$ cat src/rtl/pass_occupancy_counter.sv
// pass_occupancy_counter
//   Counts people passing through one or more doorways, each watched by an
//   outer (b1) and an inner (b2) beam sensor. A lane recognises a complete
//   entry (outer, both, inner, clear) or exit (the mirror order). It then
//   emits a one-cycle pulse. The shared occupancy count moves by the net
//   number of entries minus exits and saturates at 0 and MAX_OCC.
//
// Ports
//   clk      system clock
//   reset    asynchronous active-high reset
//   b1       outer sensor per lane (asynchronous to clk)
//   b2       inner sensor per lane (asynchronous to clk)
//   clr      synchronous clear of count, ovf and unf
//   count    current occupancy
//   entry_p  one-cycle entry pulse per lane
//   exit_p   one-cycle exit pulse per lane
//   full     count == MAX_OCC (combinational)
//   ovf      sticky: an update tried to exceed MAX_OCC
//   unf      sticky: an update tried to go below zero
module pass_occupancy_counter #(
  parameter int LANES   = 2,
  parameter int CNT_W   = 8,
  parameter int MAX_OCC = 200
) (
  input  logic             clk,
  input  logic             reset,
  input  logic [LANES-1:0] b1,
  input  logic [LANES-1:0] b2,
  input  logic             clr,
  output logic [CNT_W-1:0] count,
  output logic [LANES-1:0] entry_p,
  output logic [LANES-1:0] exit_p,
  output logic             full,
  output logic             ovf,
  output logic             unf
);

  localparam int DW = $clog2(LANES) + 2;
  localparam int SW = CNT_W + 2;
  localparam logic signed [SW-1:0] MAX_S = SW'(MAX_OCC);
  localparam logic [CNT_W-1:0]     MAX_C = CNT_W'(MAX_OCC);
  localparam logic signed [DW-1:0] ONE   = DW'(1);

  typedef enum logic [2:0] {
    S_IDLE, S_IN1, S_IN2, S_IN3, S_OUT1, S_OUT2, S_OUT3, S_WAIT
  } state_t;

  function automatic logic [CNT_W-1:0] sat_count(input logic signed [SW-1:0] v);
    logic [CNT_W-1:0] r;
    if (v[SW-1])
      r = '0;
    else if (v > MAX_S)
      r = MAX_C;
    else
      r = v[CNT_W-1:0];
    return r;
  endfunction

  // Stage p0/p1: two-flop synchronizers on every sensor bit
  logic [LANES-1:0] b1_p0, b1_p1, b2_p0, b2_p1;

  always_ff @(posedge clk or posedge reset) begin
    if (reset) begin
      b1_p0 <= '0;
      b1_p1 <= '0;
      b2_p0 <= '0;
      b2_p1 <= '0;
    end else begin
      b1_p0 <= b1;
      b1_p1 <= b1_p0;
      b2_p0 <= b2;
      b2_p1 <= b2_p0;
    end
  end

  // Stage p2: per-lane direction FSMs, pulses and occupancy update
  state_t           state     [LANES];
  state_t           state_nxt [LANES];
  logic [LANES-1:0] entry_ev, exit_ev;

  always_ff @(posedge clk or posedge reset) begin
    if (reset) begin
      for (int i = 0; i < LANES; i++) state[i] <= S_IDLE;
    end else begin
      for (int i = 0; i < LANES; i++) state[i] <= state_nxt[i];
    end
  end

  // OUT states mirror the IN states with the two sensor bits swapped.
  // WAIT absorbs any malformed pass until the doorway is clear again.
  always_comb begin
    entry_ev = '0;
    exit_ev  = '0;
    for (int i = 0; i < LANES; i++) begin
      state_nxt[i] = state[i];
      case (state[i])
        S_IDLE:
          case ({b1_p1[i], b2_p1[i]})
            2'b10:   state_nxt[i] = S_IN1;
            2'b01:   state_nxt[i] = S_OUT1;
            2'b11:   state_nxt[i] = S_WAIT;
            default: state_nxt[i] = S_IDLE;
          endcase
        S_IN1:
          case ({b1_p1[i], b2_p1[i]})
            2'b11:   state_nxt[i] = S_IN2;
            2'b00:   state_nxt[i] = S_IDLE;
            2'b01:   state_nxt[i] = S_WAIT;
            default: state_nxt[i] = S_IN1;
          endcase
        S_IN2:
          case ({b1_p1[i], b2_p1[i]})
            2'b01:   state_nxt[i] = S_IN3;
            2'b10:   state_nxt[i] = S_IN1;
            2'b00:   state_nxt[i] = S_WAIT;
            default: state_nxt[i] = S_IN2;
          endcase
        S_IN3:
          case ({b1_p1[i], b2_p1[i]})
            2'b00: begin
              state_nxt[i] = S_IDLE;
              entry_ev[i]  = 1'b1;
            end
            2'b11:   state_nxt[i] = S_IN2;
            2'b10:   state_nxt[i] = S_WAIT;
            default: state_nxt[i] = S_IN3;
          endcase
        S_OUT1:
          case ({b1_p1[i], b2_p1[i]})
            2'b11:   state_nxt[i] = S_OUT2;
            2'b00:   state_nxt[i] = S_IDLE;
            2'b10:   state_nxt[i] = S_WAIT;
            default: state_nxt[i] = S_OUT1;
          endcase
        S_OUT2:
          case ({b1_p1[i], b2_p1[i]})
            2'b10:   state_nxt[i] = S_OUT3;
            2'b01:   state_nxt[i] = S_OUT1;
            2'b00:   state_nxt[i] = S_WAIT;
            default: state_nxt[i] = S_OUT2;
          endcase
        S_OUT3:
          case ({b1_p1[i], b2_p1[i]})
            2'b00: begin
              state_nxt[i] = S_IDLE;
              exit_ev[i]   = 1'b1;
            end
            2'b11:   state_nxt[i] = S_OUT2;
            2'b01:   state_nxt[i] = S_WAIT;
            default: state_nxt[i] = S_OUT3;
          endcase
        S_WAIT:
          if ({b1_p1[i], b2_p1[i]} == 2'b00) state_nxt[i] = S_IDLE;
        default: state_nxt[i] = S_IDLE;
      endcase
    end
  end

  // Net change this cycle; entries on one lane cancel exits on another.
  logic signed [DW-1:0] delta;
  logic signed [SW-1:0] sum;

  always_comb begin
    delta = '0;
    for (int i = 0; i < LANES; i++) begin
      if (entry_ev[i]) delta = delta + ONE;
      if (exit_ev[i])  delta = delta - ONE;
    end
    sum = $signed({2'b00, count}) + SW'(delta);
  end

  always_ff @(posedge clk or posedge reset) begin
    if (reset) begin
      count   <= '0;
      ovf     <= 1'b0;
      unf     <= 1'b0;
      entry_p <= '0;
      exit_p  <= '0;
    end else begin
      entry_p <= entry_ev;
      exit_p  <= exit_ev;
      // clr wins over any event finishing on the same edge
      if (clr) begin
        count <= '0;
        ovf   <= 1'b0;
        unf   <= 1'b0;
      end else begin
        count <= sat_count(sum);
        if (sum > MAX_S) ovf <= 1'b1;
        if (sum[SW-1])   unf <= 1'b1;
      end
    end
  end

  assign full = (count == MAX_C);

endmodule

$ cat config.mk
export PLATFORM = ihp-sg13g2
export DESIGN_NAME = pass_occupancy_counter
export DESIGN_NICKNAME = d
export VERILOG_FILES = /design/src/rtl/pass_occupancy_counter.sv
export SDC_FILE = /design/constraint.sdc
export NUM_CORES = 1
export LEC_CHECK = 0
export BUFFER_PORTS_ARGS = -buffer_cell sg13g2_buf_2
export CORE_UTILIZATION = 63
export CTS_CLUSTER_SIZE = 5
export DETAILED_ROUTE_END_ITERATION = 10
export GPL_ROUTABILITY_DRIVEN = 0
export HOLD_SLACK_MARGIN = 0.12
export PLACE_DENSITY = 0.87
export SYNTH_ARGS = -nofsm -noshare
export SYNTH_HDL_FRONTEND = slang
export SYNTH_SLANG_ARGS = --single-unit
$ cat constraint.sdc
create_clock -name clk -period 3 [get_ports clk]
set_input_delay 0.15 -clock clk [delete_from_list [all_inputs] [get_ports clk]]
set_output_delay 0.15 -clock clk [all_outputs]
set_load 0.02 [all_outputs]
* Word-level counts from Yosys, hierarchy flattened
Cells that the tools add are included.
** Operators by class
- Add/subtract/negate cells :: 4
- $lt $le $gt $ge :: 1
- Eq/ne operators :: 23
- Multiplexer cells :: 35
- Reductions and logical operators :: 6
** Operators by type and width (number)
- $pmux 3 s3 :: 12
- $pmux 3 s8 :: 2
- $eq 3x3->1 const B :: 8
- $mux 8 :: 3
- $mux 3 :: 5
- $eq 3x2->1 const B :: 4
- $pmux 2 s3 :: 2
- $mux 1 :: 11
- $add 9x3->10 :: 1
- $gt 10x9->1 const B :: 1
- $eq 2x2->1 const B :: 4
- $eq 8x8->1 const B :: 1
- $eq 3x1->1 const B :: 2
- $logic_not 3->1 :: 2
- $sub 3x2->3 const B :: 2
- $eq 2x1->1 const B :: 2
- $logic_not 2->1 :: 2
- $ne 2x2->1 const B :: 2
- $reduce_bool 2->1 :: 2
- $add 3x2->3 const B :: 1
** Storage, ports and cells
- Flip-flop bits (word level) :: 28
- Bits of input ports :: 7
- Output and inout port bits :: 15
- Word-level logic and storage cells :: 80

* Depth between registers and ports, before layout
Gate-level depths: netlist (run 1).
- Word-level depth :: 15
- Mapped depth :: 11
- Mapped depth without buffers :: 9

* Least setup slack after synthesis (run 1)
No wires, ideal clock.
- Path type :: reg2reg
- From :: register state[4] (netlist name)
- To :: register count[0]
- Setup time :: 124 ps
- Data arrival time :: 1408 ps
- Required time :: 2876 ps
- Setup slack :: 1467 ps
- Stages on the path, launching flop included :: 11
- Buffers on the path :: 1
- Clock period less this slack :: 1533 ps
- Cell sequence :: dfrbpq_1 -> buf_8 -> nor2b_2 -> nand3_1 -> inv_4 -> nor3_1 -> a21o_2 -> a221oi_1 -> nor3_1 -> or4_2 -> a21oi_1
** On the way
- Elaborated cells on any way between the ends :: 16
- Those cells by class :: 4 x add/sub; 1 x order compare; 2 x eq/ne; 9 x mux
** RTL lines
- start, declared :: RTL line 77 : state_t state [LANES];
- $eq 3x3->1 * :: RTL line 96 : case (state[i])
- $mux 1 * :: RTL line 96
- net exit_ev[0] :: RTL line 79 : logic [LANES-1:0] entry_ev, exit_ev;
- $mux 3 * :: RTL line 167 : if (exit_ev[i]) delta = delta - ONE;
- $add 3x2->3 :: RTL line 166 : if (entry_ev[i]) delta = delta + ONE;
- $mux 3 * :: RTL line 166
- $sub 3x2->3 :: RTL line 167
- $mux 3 * :: RTL line 167
- $add 9x3->10 * :: RTL line 169 : sum = $signed({2'b00, count}) + SW'(delta);
- $gt 10x9->1 :: RTL line 52 : else if (v > MAX_S)
- $mux 8 :: RTL line 52
- $mux 8 * :: RTL line 50 : if (v[SW-1])
- $mux 8 * :: RTL line 183 : if (clr) begin
- end signal, assigned :: RTL line 188 : count <= sat_count(sum);
- end, declared :: RTL line 30 : output logic [CNT_W-1:0] count,
The timed path passes the listed nets; every way through them passes the cells marked *.
A chain may end at the register's enable or synchronous reset.

* Worst setup path after layout (run 1)
- From :: register state[1] (netlist name)
- To :: register count[3]
** On the way
- Elaborated cells on any way between the ends :: 12
- Those cells by class :: 2 x add/sub; 1 x order compare; 2 x eq/ne; 7 x mux
** RTL lines (RTL line)
- $eq 3x3->1 * :: 96
- $mux 1 * :: 96
- net exit_ev[1] :: 79
- $mux 3 * :: 167
- $add 9x3->10 * :: 169
- $gt 10x9->1 :: 52
- $mux 8 :: 52
- $mux 8 * :: 50
- $mux 8 * :: 183
Marked as above.

==> results of run 1 <==
## power by group through the flow
stage | combinational [mW] | clock [mW] | sequential [mW]
5_1_grt | 0.478 | 0.153 | 0.692
6_report | 0.432 | 0.138 | 0.681
3_3_place_gp | 0.396 | 0 | 0.681
4_1_cts | 0.427 | 0.139 | 0.680
3_5_place_dp | 0.420 | 0 | 0.685
2_1_floorplan | 0.322 | 0 | 0.686
## cells by family after synthesis
kind of cell,count (synthesis),share of synthesized area (%)
flops,28,43.1
compound gates,58,19.3
mux,4,2.28
simple gates,87,24.5
buf+inv,26,7.70
xor+xnor,7,3.19
## worst paths after layout
| kind | startpoint | to | slack [ps] | cells after the start |
|---|---|---|---|---|
| min reg2reg | b1_p0[1] | b1_p1[1] | 210 | 0 |
| max in group asynchronous | reset | state[1] | 2110 | 5 |
| max | state[1] | count[3] | 1050 | 8 |
| min in group asynchronous | reset | b1_p0[0] | 270 | 2 |
| min | b1_p0[1] | b1_p1[1] | 210 | 0 |
| max reg2reg | state[1] | count[3] | 1050 | 8 |
## worst max-delay path, stage by stage (launching register included)
cell and delay, ps:
sg13g2_dfrbpq_1 250, sg13g2_nor2b_2 160, sg13g2_nand4_1 280, sg13g2_inv_2 130, sg13g2_nand2_1 80, sg13g2_o21ai_1 270
sg13g2_a221oi_1 210, sg13g2_nor4_1 320, sg13g2_o21ai_1 120
## what timing repair did
action / 4_1_cts / 5_1_grt
setup endpoints to repair: 0 / 0
hold endpoints to repair: 5 / 0
hold buffers: 5 / 0
## flip-flops by register name (all words and copies together), names as in the netlist
| signal | flops |
|---|---|
| ovf | 1 |
| exit_p | 2 |
| count | 8 |
| unf | 1 |
| state | 6 |
| b1_p1 | 2 |
| b2_p1 | 2 |
| entry_p | 2 |
| b1_p0 | 2 |
| b2_p0 | 2 |
## metal layers
metal   track usage [%]  share of wire, %  vias up
Metal1                -                 -      840
Metal3             10.8                40       90
Metal5                0             0.051        -
Metal4                0               7.7        2
Metal2             22.3                52      773
## through the flow
| stage | worst slack [ps] | power (mW) | cell area [sq um] |
|---|---|---|---|
| after detailed placement | 1140 | 1.10 | 3330 |
| after global placement | 1270 | 1.08 | 3330 |
| after global routing | 891 | 1.32 | 3480 |
| final | 1050 | 1.25 | 3480 |
| after floorplan | 1470 | 1.01 | 3180 |
| after CTS | 1100 | 1.25 | 3480 |
## layout make-up
type / instances / area, sq um / area share, %
multi-input combinational: 156 / 1570 / 44.9
sequential: 28 / 1370 / 39.4
timing repair buffer: 41 / 381 / 10.9
inverter: 15 / 92.5 / 2.66
clock buffer: 5 / 72.6 / 2.08
## synthesized netlist by cell type (4+ instances only)
cell             count  area (sq um)
sg13g2_xnor2_1       7           102
sg13g2_dfrbpq_1     28          1370
sg13g2_nor3_1       10          90.7
sg13g2_buf_4         5          72.6
sg13g2_or2_1         4          36.3
sg13g2_a22oi_1       9          97.6
sg13g2_nand3_1       7          63.5
sg13g2_inv_1        11          59.9
sg13g2_nor2b_1       4          36.3
sg13g2_a221oi_1      9           131
sg13g2_mux2_1        4          72.6
sg13g2_nor2_1       22           160
sg13g2_nor4_1        4          43.5
sg13g2_nand2_1      17           123
sg13g2_and3_1        5          63.5
sg13g2_o21ai_1      23           209
sg13g2_a21oi_1      12           109
==> Implementation_results.wiki, run 1 <==
{| class="wikitable"
! Metric !! Value
|-
| Initial Utilization || 66.3%
|-
| Antenna Nets Post-Route || 0
|-
| Net switching power || 0.399 mW
|-
| Maximum number of pins on one net before global-route repair || 9
|-
| Number of flip-flops and latches in the synthesized netlist || 28
|-
| Area inside the core boundary || 0.00480 sq mm
|-
| Worst VDD drop || 6700 uV
|-
| Relative contribution of the clock network to total power || 11.1%
|-
| Wire per inst || 24.2 microns
|-
| Distinct cell type count of the synthesized netlist || 33
|-
| Final Hold Vio Count || 0
|-
| Antenna violations before repair || 0
|-
| Antenna cell count || 0
|-
| Number of violations of the max-capacitance limit || 0
|-
| Leading cell type in the layout, fill and taps excluded || sg13g2_dfrbpq_1
|-
| Sequential cell area fraction in the yosys report || 43.1%
|-
| Area added between synthesis and finish || 9.46%
|-
| Clock period minus worst slack || 1950 ps
|-
| Number of warnings reported in the yosys synthesis log || 1
|-
| Clock tree from TritonCTS || done
|-
| Metal4 routed WL || 456 microns
|-
| Pleak || 97.6 nW
|-
| Switching part of the total || 31.9%
|-
| Critical Setup Path Class || reg2reg
|-
| Outcome || finished, final reports clean
|-
| Buffer cell driving the clock tree root || sg13g2_buf_4
|-
| Horizontal extent of the die || 106 microns
|-
| Synth Net Count || 217
|-
| Wire length on Metal3 || 2400 microns
|-
| RSZ-0062 raised after global routing || no
|-
| Number of fillers in the final layout || 245
|-
| Final worst hold slack || 210 ps
|-
| Tot GR Track Use || 7.90%
|-
| Accumulated negative setup slack || 0 ps
|-
| Iteration-0 DRC count of the detailed router || 196
|-
| CP Capture Type || flop
|-
| Die height || 106 microns
|-
| Critical Path Start Type || flop
|-
| Int Pwr || 0.851 mW
|-
| Number of max-fanout violations in the final report || 0
|-
| Primary flip-flop cell chosen by synthesis mapping || sg13g2_dfrbpq_1
|-
| Worst Path Required || 3080 ps
|-
| Maximum level of the CTS H-tree || 2
|-
| Number of placed I/O pins || 22
|-
| Number of I/O port buffers || 21
|-
| Worst min-delay path category || reg2reg
|-
| Inserted Clock Buffers || 5
|-
| HPWL reported at the end of detailed placement || 4520 microns
|-
| Cell count after placement || 235
|-
| Total length of routed wires || 5930 microns
|-
| Post-layout net count || 254
|-
| Post-cts gate resize count || 0
|-
| Post-CTS setup repair buffer count || 0
|-
| Drc violations || 0
|-
| Fraction of layout cells with a size suffix above 1 || 14.3%
|-
| Power density normalized to cell area || 359 mW/mm^2
|-
| Combinational fraction of design power || 34.5%
|-
| Vias after detailed routing || 1,705
|-
| Worst path arrival time || 2020 ps
|-
| CP Max Fanout || 6
|-
| Total count of max-transition violations in the final report || 0
|-
| Final Instance Count excl. Fillers || 245
|-
| Final cell utilization of the core || 72.6%
|-
| Commonest cells after routing, fill and taps aside || sg13g2_dfrbpq_1 (28), sg13g2_o21ai_1 (23), sg13g2_nor2_1 (22)
|-
| Flop pwr share || 54.4%
|-
| Tap Count || 0
|-
| Rel. slew slack || 81.6%
|-
| Global-route wire length before repair || 9890 microns
|-
| First-pass iteration count of the detailed router || 4
|-
| Std cell rows || 18
|-
| Routed via count divided by cell count || 6.96
|-
| Clock latency on the worst-skew pair || 200 ps
|-
| Instance count of the mapped netlist || 210
|-
| Maximum clock frequency || 514 MHz
|-
| Tightest Pin Transition || 461 ps
|-
| Endpoints failing setup || 0
|-
| Clock tree sinks || 28
|-
| Via count of the first global-routing pass || 1,606
|-
| Final period util || 64.8%
|-
| Worst-case clock skew || 5.51 ps
|-
| Maximum buffer depth of the clock tree || 2
|-
| Routed Metal2 length || 3070 microns
|-
| Gr ovfl total || 0
|-
| Post-synthesis instance area || 0.00318 sq mm
|-
| Clock transition at the register clock pins on the worst setup and hold paths after CTS || 50 ps
|-
| Die footprint || 0.0113 sq mm
|-
| Synthesized area per cell || 15.2 sq um
|}
Power figures use the tool's default switching activity.
==> inputs of run 2 (changes only) <==
--- a/config.mk
+++ b/config.mk
@@ -6,12 +6,12 @@
 export NUM_CORES = 1
 export LEC_CHECK = 0
 export BUFFER_PORTS_ARGS = -buffer_cell sg13g2_buf_2
-export CORE_UTILIZATION = 63
+export CORE_UTILIZATION = 53
 export CTS_CLUSTER_SIZE = 5
 export DETAILED_ROUTE_END_ITERATION = 10
 export GPL_ROUTABILITY_DRIVEN = 0
 export HOLD_SLACK_MARGIN = 0.12
-export PLACE_DENSITY = 0.87
+export PLACE_DENSITY = 0.78
 export SYNTH_ARGS = -nofsm -noshare
 export SYNTH_HDL_FRONTEND = slang
 export SYNTH_SLANG_ARGS = --single-unit
==> constraint.sdc (replaced) <==
create_clock -name clk -period 1.6 [get_ports clk]
set_input_delay 0.08 -clock clk [delete_from_list [all_inputs] [get_ports clk]]
set_output_delay 0.08 -clock clk [all_outputs]
set_load 0.02 [all_outputs]
==> Implementation_results.wiki, run 2 (synthesis results as in run 1) <==
{| class="wikitable"
! Metric !! Value
|-
| Endpoint with the worst hold slack || b2_p1[0]
|-
| Critical-path cell with the highest stage delay || sg13g2_a221oi_1
|-
| Horizontal extent of the die || 112 microns
|-
| Clock latency on the worst-skew pair || 190 ps
|-
| Post-layout net count || 290
|-
| Maximum single-stage delay on the critical path || 240 ps
|-
| Number of violations of the max-capacitance limit || 0
|-
| Worst path arrival time || 1680 ps
|-
| Routed via count divided by cell count || 6.19
|-
| Clock transition at the register clock pins on the worst setup and hold paths after CTS || 50 ps
|-
| Most frequent cell on the critical path || sg13g2_o21ai_1
|-
| HPWL reported at the end of detailed placement || 3970 microns
|-
| Tightest Pin Transition || 258 ps
|-
| Antenna cell count || 0
|-
| Rel. slew slack || 89.7%
|-
| Violations in the final reports || negative setup slack
|-
| Final period util || 101%
|-
| Worst Path Required || 1660 ps
|-
| Number of cells on the worst reg-to-reg path || 11
|-
| Clock period minus worst slack || 1620 ps
|-
| Critical Setup Path Class || reg2reg
|-
| Die footprint || 0.0127 sq mm
|-
| CP Capture Type || flop
|-
| Power density normalized to cell area || 642 mW/mm^2
|-
| Metal4 routed WL || 386 microns
|-
| Final worst hold slack || 196 ps
|-
| Commonest cells after routing, fill and taps aside || sg13g2_buf_1 (40), sg13g2_buf_2 (28), sg13g2_dfrbpq_1 (26)
|-
| Endpoints failing setup || 6
|-
| Crit path cell chain || nor2b_2 -> nand3_1 -> buf_4 -> inv_4 -> a22oi_1 -> o21ai_1 -> a21oi_2 -> a221oi_1 -> nor4_2 -> buf_2 -> o21ai_1
|-
| Setup slack of the most critical reg-to-reg path || -20 ps
|-
| Worst min-delay path category || reg2reg
|-
| Pleak || 145 nW
|-
| Critical Path Start Type || flop
|-
| Global-route wire length before repair || 9170 microns
|-
| Maximum level of the CTS H-tree || 2
|-
| Cell family contributing the most delay on the critical path || compound AO/OA/AOI/OAI gates
|-
| Accumulated negative setup slack || -92.3 ps
|-
| Final Power || 2.48 mW
|-
| CP Max Fanout || 8
|-
| Instance count along the most critical hold path || 0
|-
| Leading cell type in the layout, fill and taps excluded || sg13g2_buf_1
|-
| Die height || 112 microns
|-
| Drc violations || 0
|-
| Worst-case clock skew || 5.94 ps
|-
| Number of I/O port buffers || 21
|-
| Wire length on Metal3 || 2420 microns
|-
| Final Hold Vio Count || 0
|-
| Area inside the core boundary || 0.00581 sq mm
|-
| Total count of max-transition violations in the final report || 0
|-
| Registers with the most flip-flops || count x8, state x6
|-
| Antenna Nets Post-Route || 0
|-
| Initial Utilization || 54.8%
|-
| Maximum clock frequency || 616 MHz
|-
| Clock tree from TritonCTS || done
|-
| First-pass iteration count of the detailed router || 4
|-
| Clock tree sinks || 28
|-
| Inserted Clock Buffers || 5
|-
| Maximum buffer depth of the clock tree || 2
|-
| Tap Count || 0
|-
| Wire per inst || 21.0 microns
|-
| Worst VDD drop || 6580 uV
|-
| Fraction of layout cells with a size suffix above 1 || 21.7%
|-
| Total length of routed wires || 5920 microns
|-
| Maximum number of pins on one net before global-route repair || 9
|-
| Number of placed I/O pins || 22
|-
| Worst path buffer plus inverter count || 3
|-
| Vias after detailed routing || 1,739
|-
| Gr ovfl total || 0
|-
| Flip-flop count of the largest register after layout || 8
|-
| Worst Hold Launch || b2_p0[0]
|-
| Iteration-0 DRC count of the detailed router || 185
|-
| Routed Metal2 length || 3100 microns
|-
| RSZ-0062 raised after global routing || yes
|-
| Final Instance Count excl. Fillers || 281
|-
| Worst R2R Start || state[5]
|-
| Via count of the first global-routing pass || 1,632
|-
| Outcome || finished, violations left
|-
| Final setup slack of the worst path || -23.3 ps
|-
| Std cell rows || 20
|-
| Number of max-fanout violations in the final report || 0
|-
| Most flops, register || count
|-
| Buffer cell driving the clock tree root || sg13g2_buf_4
|-
| Cell count after placement || 251
|-
| Terminus of the critical flop-to-flop path || ovf
|-
| Area added between synthesis and finish || 21.6%
|-
| Antenna violations before repair || 0
|-
| Tot GR Track Use || 6.30%
|}
## run 2: cell count changes in the layout (fill, tap and decap cells not counted), moves of 2 or more
cell,previous run,this run
sg13g2_a21oi_2,1,6
sg13g2_dfrbpq_1,28,26
sg13g2_buf_4,5,8
sg13g2_nor3_1,10,8
sg13g2_nor3_2,0,2
sg13g2_dfrbpq_2,0,2
sg13g2_nor2b_1,4,2
sg13g2_buf_1,15,40
sg13g2_a21oi_1,12,7
sg13g2_buf_2,21,28
sg13g2_nor2b_2,2,4
## run 2: worst max path at each step
stage | slack, ps | cells after the start | start | to
2_1_floorplan | 70 | 10 | state[4] | count[0]
3_3_place_gp | -20 | 11 | b1_p1[1] | count[7]
3_5_place_dp | -60 | 10 | state[5] | ovf
4_1_cts | 10 | 9 | state[4] | count[5]
5_1_grt | -150 | 9 | state[4] | count[0]
6_report | -20 | 11 | state[5] | ovf
## run 2: final cells by class
cell class	count	area (sq um)
sequential	28	1380
fill	290	1940
multi-input combinational	156	1630
inverter	15	94.3
timing repair buffer	77	693
clock buffer	5	72.6
## run 2: stage by stage
stage	worst slack, ps	cell area (sq um)	utilization [%]
finish	-23.3	3870	66.6
global route	-150	3870	66.6
CTS	14.7	3700	63.7
detailed placement	-58.2	3460	59.5
global placement	-23.9	3460	59.5
floorplan	67.4	3180	-
## run 2: power by group
| part | internal, mW | switching, mW |
|---|---|---|
| Combinational | 0.427 | 0.546 |
| Clock | 0.116 | 0.135 |
| Sequential | 1.16 | 0.102 |
## run 2: repair_timing
action                                  in CTS  in global routing
hold buffers                                 5                  0
gates resized for setup                      4                 19
setup buffers                                8                 13
endpoints found under the hold margin        6                  0
pin swaps                                    6                 21
endpoints found under the setup margin       8                  9
## run 2: layer usage
layer | track usage [%] | part of all wire [%]
Metal2 | 16.2 | 52
Metal3 | 9.79 | 41
Metal4 | 0 | 6.5
Metal5 | 0 | 0.10
==> inputs of run 3 (changes only) <==
--- a/config.mk
+++ b/config.mk
@@ -6,12 +6,11 @@
 export NUM_CORES = 1
 export LEC_CHECK = 0
 export BUFFER_PORTS_ARGS = -buffer_cell sg13g2_buf_2
-export CORE_UTILIZATION = 53
+export CORE_UTILIZATION = 40
 export CTS_CLUSTER_SIZE = 5
 export DETAILED_ROUTE_END_ITERATION = 10
 export GPL_ROUTABILITY_DRIVEN = 0
 export HOLD_SLACK_MARGIN = 0.12
-export PLACE_DENSITY = 0.78
 export SYNTH_ARGS = -nofsm -noshare
 export SYNTH_HDL_FRONTEND = slang
 export SYNTH_SLANG_ARGS = --single-unit
==> Implementation_results.wiki, run 3 (synthesis results as in run 1) <==
{| class="wikitable"
! Metric !! Value
|-
| Outcome || finished, violations left
|-
| Violations in the final reports || negative setup slack
|-
| Maximum number of pins on one net before global-route repair || 9
|-
| Number of max-fanout violations in the final report || 0
|-
| Clock tree sinks || 28
|-
| Worst-case clock skew || 12.8 ps
|-
| Worst Path Required || 1680 ps
|-
| Number of cells on the worst reg-to-reg path || 10
|-
| Total count of max-transition violations in the final report || 0
|-
| Terminus of the critical flop-to-flop path || count[0]
|-
| Wire per inst || 20.4 microns
|-
| Flop pwr share || 50.0%
|-
| Final Instance Count excl. Fillers || 283
|-
| Worst path arrival time || 1690 ps
|-
| HPWL reported at the end of detailed placement || 4260 microns
|-
| Buffer cell driving the clock tree root || sg13g2_buf_4
|-
| Relative contribution of the clock network to total power || 10.6%
|-
| Fraction of layout cells with a size suffix above 1 || 21.2%
|-
| Final setup slack of the worst path || -6.82 ps
|-
| Antenna Nets Post-Route || 0
|-
| Net switching power || 0.790 mW
|-
| Leading cell type in the layout, fill and taps excluded || sg13g2_buf_1
|-
| Most flops, register || count
|-
| Tightest Pin Transition || 243 ps
|-
| Critical Path Start Type || flop
|-
| Total length of routed wires || 5770 microns
|-
| Final Power || 2.50 mW
|-
| Critical Setup Path Class || reg2reg
|-
| Final Hold Vio Count || 0
|-
| RSZ-0062 raised after global routing || yes
|-
| Cell count after placement || 257
|-
| Global-route wire length before repair || 9360 microns
|-
| Worst VDD drop || 3090 uV
|-
| Die footprint || 0.0154 sq mm
|-
| Post-layout net count || 292
|-
| Worst R2R Start || state[1]
|-
| CP Max Fanout || 6
|-
| Endpoint with the worst hold slack || b1_p1[0]
|-
| Number of placed I/O pins || 22
|-
| Cell area reported after detailed placement || 0.00351 sq mm
|-
| Int Pwr || 1.71 mW
|-
| First-pass iteration count of the detailed router || 4
|-
| Final instance area || 0.00388 sq mm
|-
| Clock transition at the register clock pins on the worst setup and hold paths after CTS || 60 ps
|-
| Antenna cell count || 0
|-
| Combinational fraction of design power || 39.4%
|-
| Commonest cells after routing, fill and taps aside || sg13g2_buf_1 (44), sg13g2_buf_2 (28), sg13g2_dfrbpq_1 (26)
|-
| Final cell utilization of the core || 50.2%
|-
| Maximum clock frequency || 622 MHz
|-
| Power density normalized to cell area || 644 mW/mm^2
|-
| Setup slack of the most critical reg-to-reg path || -7 ps
|-
| Worst min-delay path category || reg2reg
|-
| Area added between synthesis and finish || 21.8%
|-
| Antenna violations before repair || 0
|-
| Area inside the core boundary || 0.00772 sq mm
|-
| Gr ovfl total || 0
|-
| Maximum level of the CTS H-tree || 2
|-
| Flip-flop count of the largest register after layout || 8
|-
| Routed via count divided by cell count || 6.07
|-
| CP Capture Type || flop
|-
| Registers with the most flip-flops || count x8, state x6
|-
| Std cell rows || 23
|-
| Endpoints failing setup || 4
|-
| Maximum buffer depth of the clock tree || 2
|-
| Pleak || 257 nW
|-
| Tap Count || 0
|-
| Die height || 124 microns
|-
| Number of I/O port buffers || 21
|-
| Instance count along the most critical hold path || 0
|-
| Number of violations of the max-capacitance limit || 0
|-
| Initial Utilization || 41.2%
|-
| Tot GR Track Use || 5.16%
|-
| Rel. slew slack || 90.3%
|-
| Via count of the first global-routing pass || 1,698
|-
| Switching part of the total || 31.7%
|-
| Final period util || 100%
|-
| Clock tree from TritonCTS || done
|-
| Vias after detailed routing || 1,717
|-
| Clock period minus worst slack || 1610 ps
|-
| Drc violations || 0
|-
| Iteration-0 DRC count of the detailed router || 92
|-
| Worst Hold Launch || b1_p0[0]
|-
| Accumulated negative setup slack || -12.2 ps
|-
| Clock latency on the worst-skew pair || 200 ps
|-
| Horizontal extent of the die || 124 microns
|-
| Inserted Clock Buffers || 5
|}
run 3: per-stage QoR:
step / hold WS (ps) / worst slack, ps
after floorplan: 112 / 67.4
after global placement: 171 / -46.1
after detailed placement: 171 / 19.0
after CTS: 199 / 3.96
after global routing: 201 / -82.4
final: 198 / -6.82
run 3: layer usage:
layer	vias to the layer above	part of all wire, %	track usage, %	wire, microns
Metal4	0	2.3	0	134
Metal5	-	0	0	0
Metal3	36	44	8.33	2540
Metal1	916	-	-	-
Metal2	765	54	12.9	3100
run 3: how the worst max path moves through the flow:
stage | start | endpoint | slack (ps)
after global routing | state[1] | count[2] | -80
final | state[1] | count[0] | -7
after CTS | state[0] | count[0] | 4
after floorplan | state[4] | count[0] | 70
after global placement | state[0] | count[3] | -50
after detailed placement | state[1] | count[0] | 20
run 3: power groups by stage:
stage	registers, mW	clock network, mW	logic [mW]
floorplan	1.29	0	0.603
global placement	1.25	0	0.891
detailed placement	1.25	0	0.890
CTS	1.24	0.272	0.905
global route	1.26	0.298	1.10
finish	1.25	0.263	0.984
run 3: critical path, stage by stage (launching register included):
cell and delay (ps):
sg13g2_dfrbpq_2 200, sg13g2_nor2b_2 120, sg13g2_nand4_1 100, sg13g2_buf_2 130, sg13g2_inv_4 50, sg13g2_nor3_2 50
sg13g2_a21o_2 170, sg13g2_a221oi_1 180, sg13g2_nor3_2 100, sg13g2_or4_2 320, sg13g2_a21oi_2 80
run 3: what timing repair did:
item | in CTS | in global routing
hold buffers | 5 | 0
endpoints found under the hold margin | 6 | 0
setup buffers | 2 | 14
resized for setup | 0 | 22
pin swaps | 1 | 18
endpoints found under the setup margin | 2 | 9
run 3: area by class of cell:
type | instances | area [sq um]
clock buffer | 5 | 72.6
fill | 470 | 3840
inverter | 15 | 98.0
multi-input combinational | 156 | 1640
sequential | 28 | 1380
timing repair buffer | 79 | 693
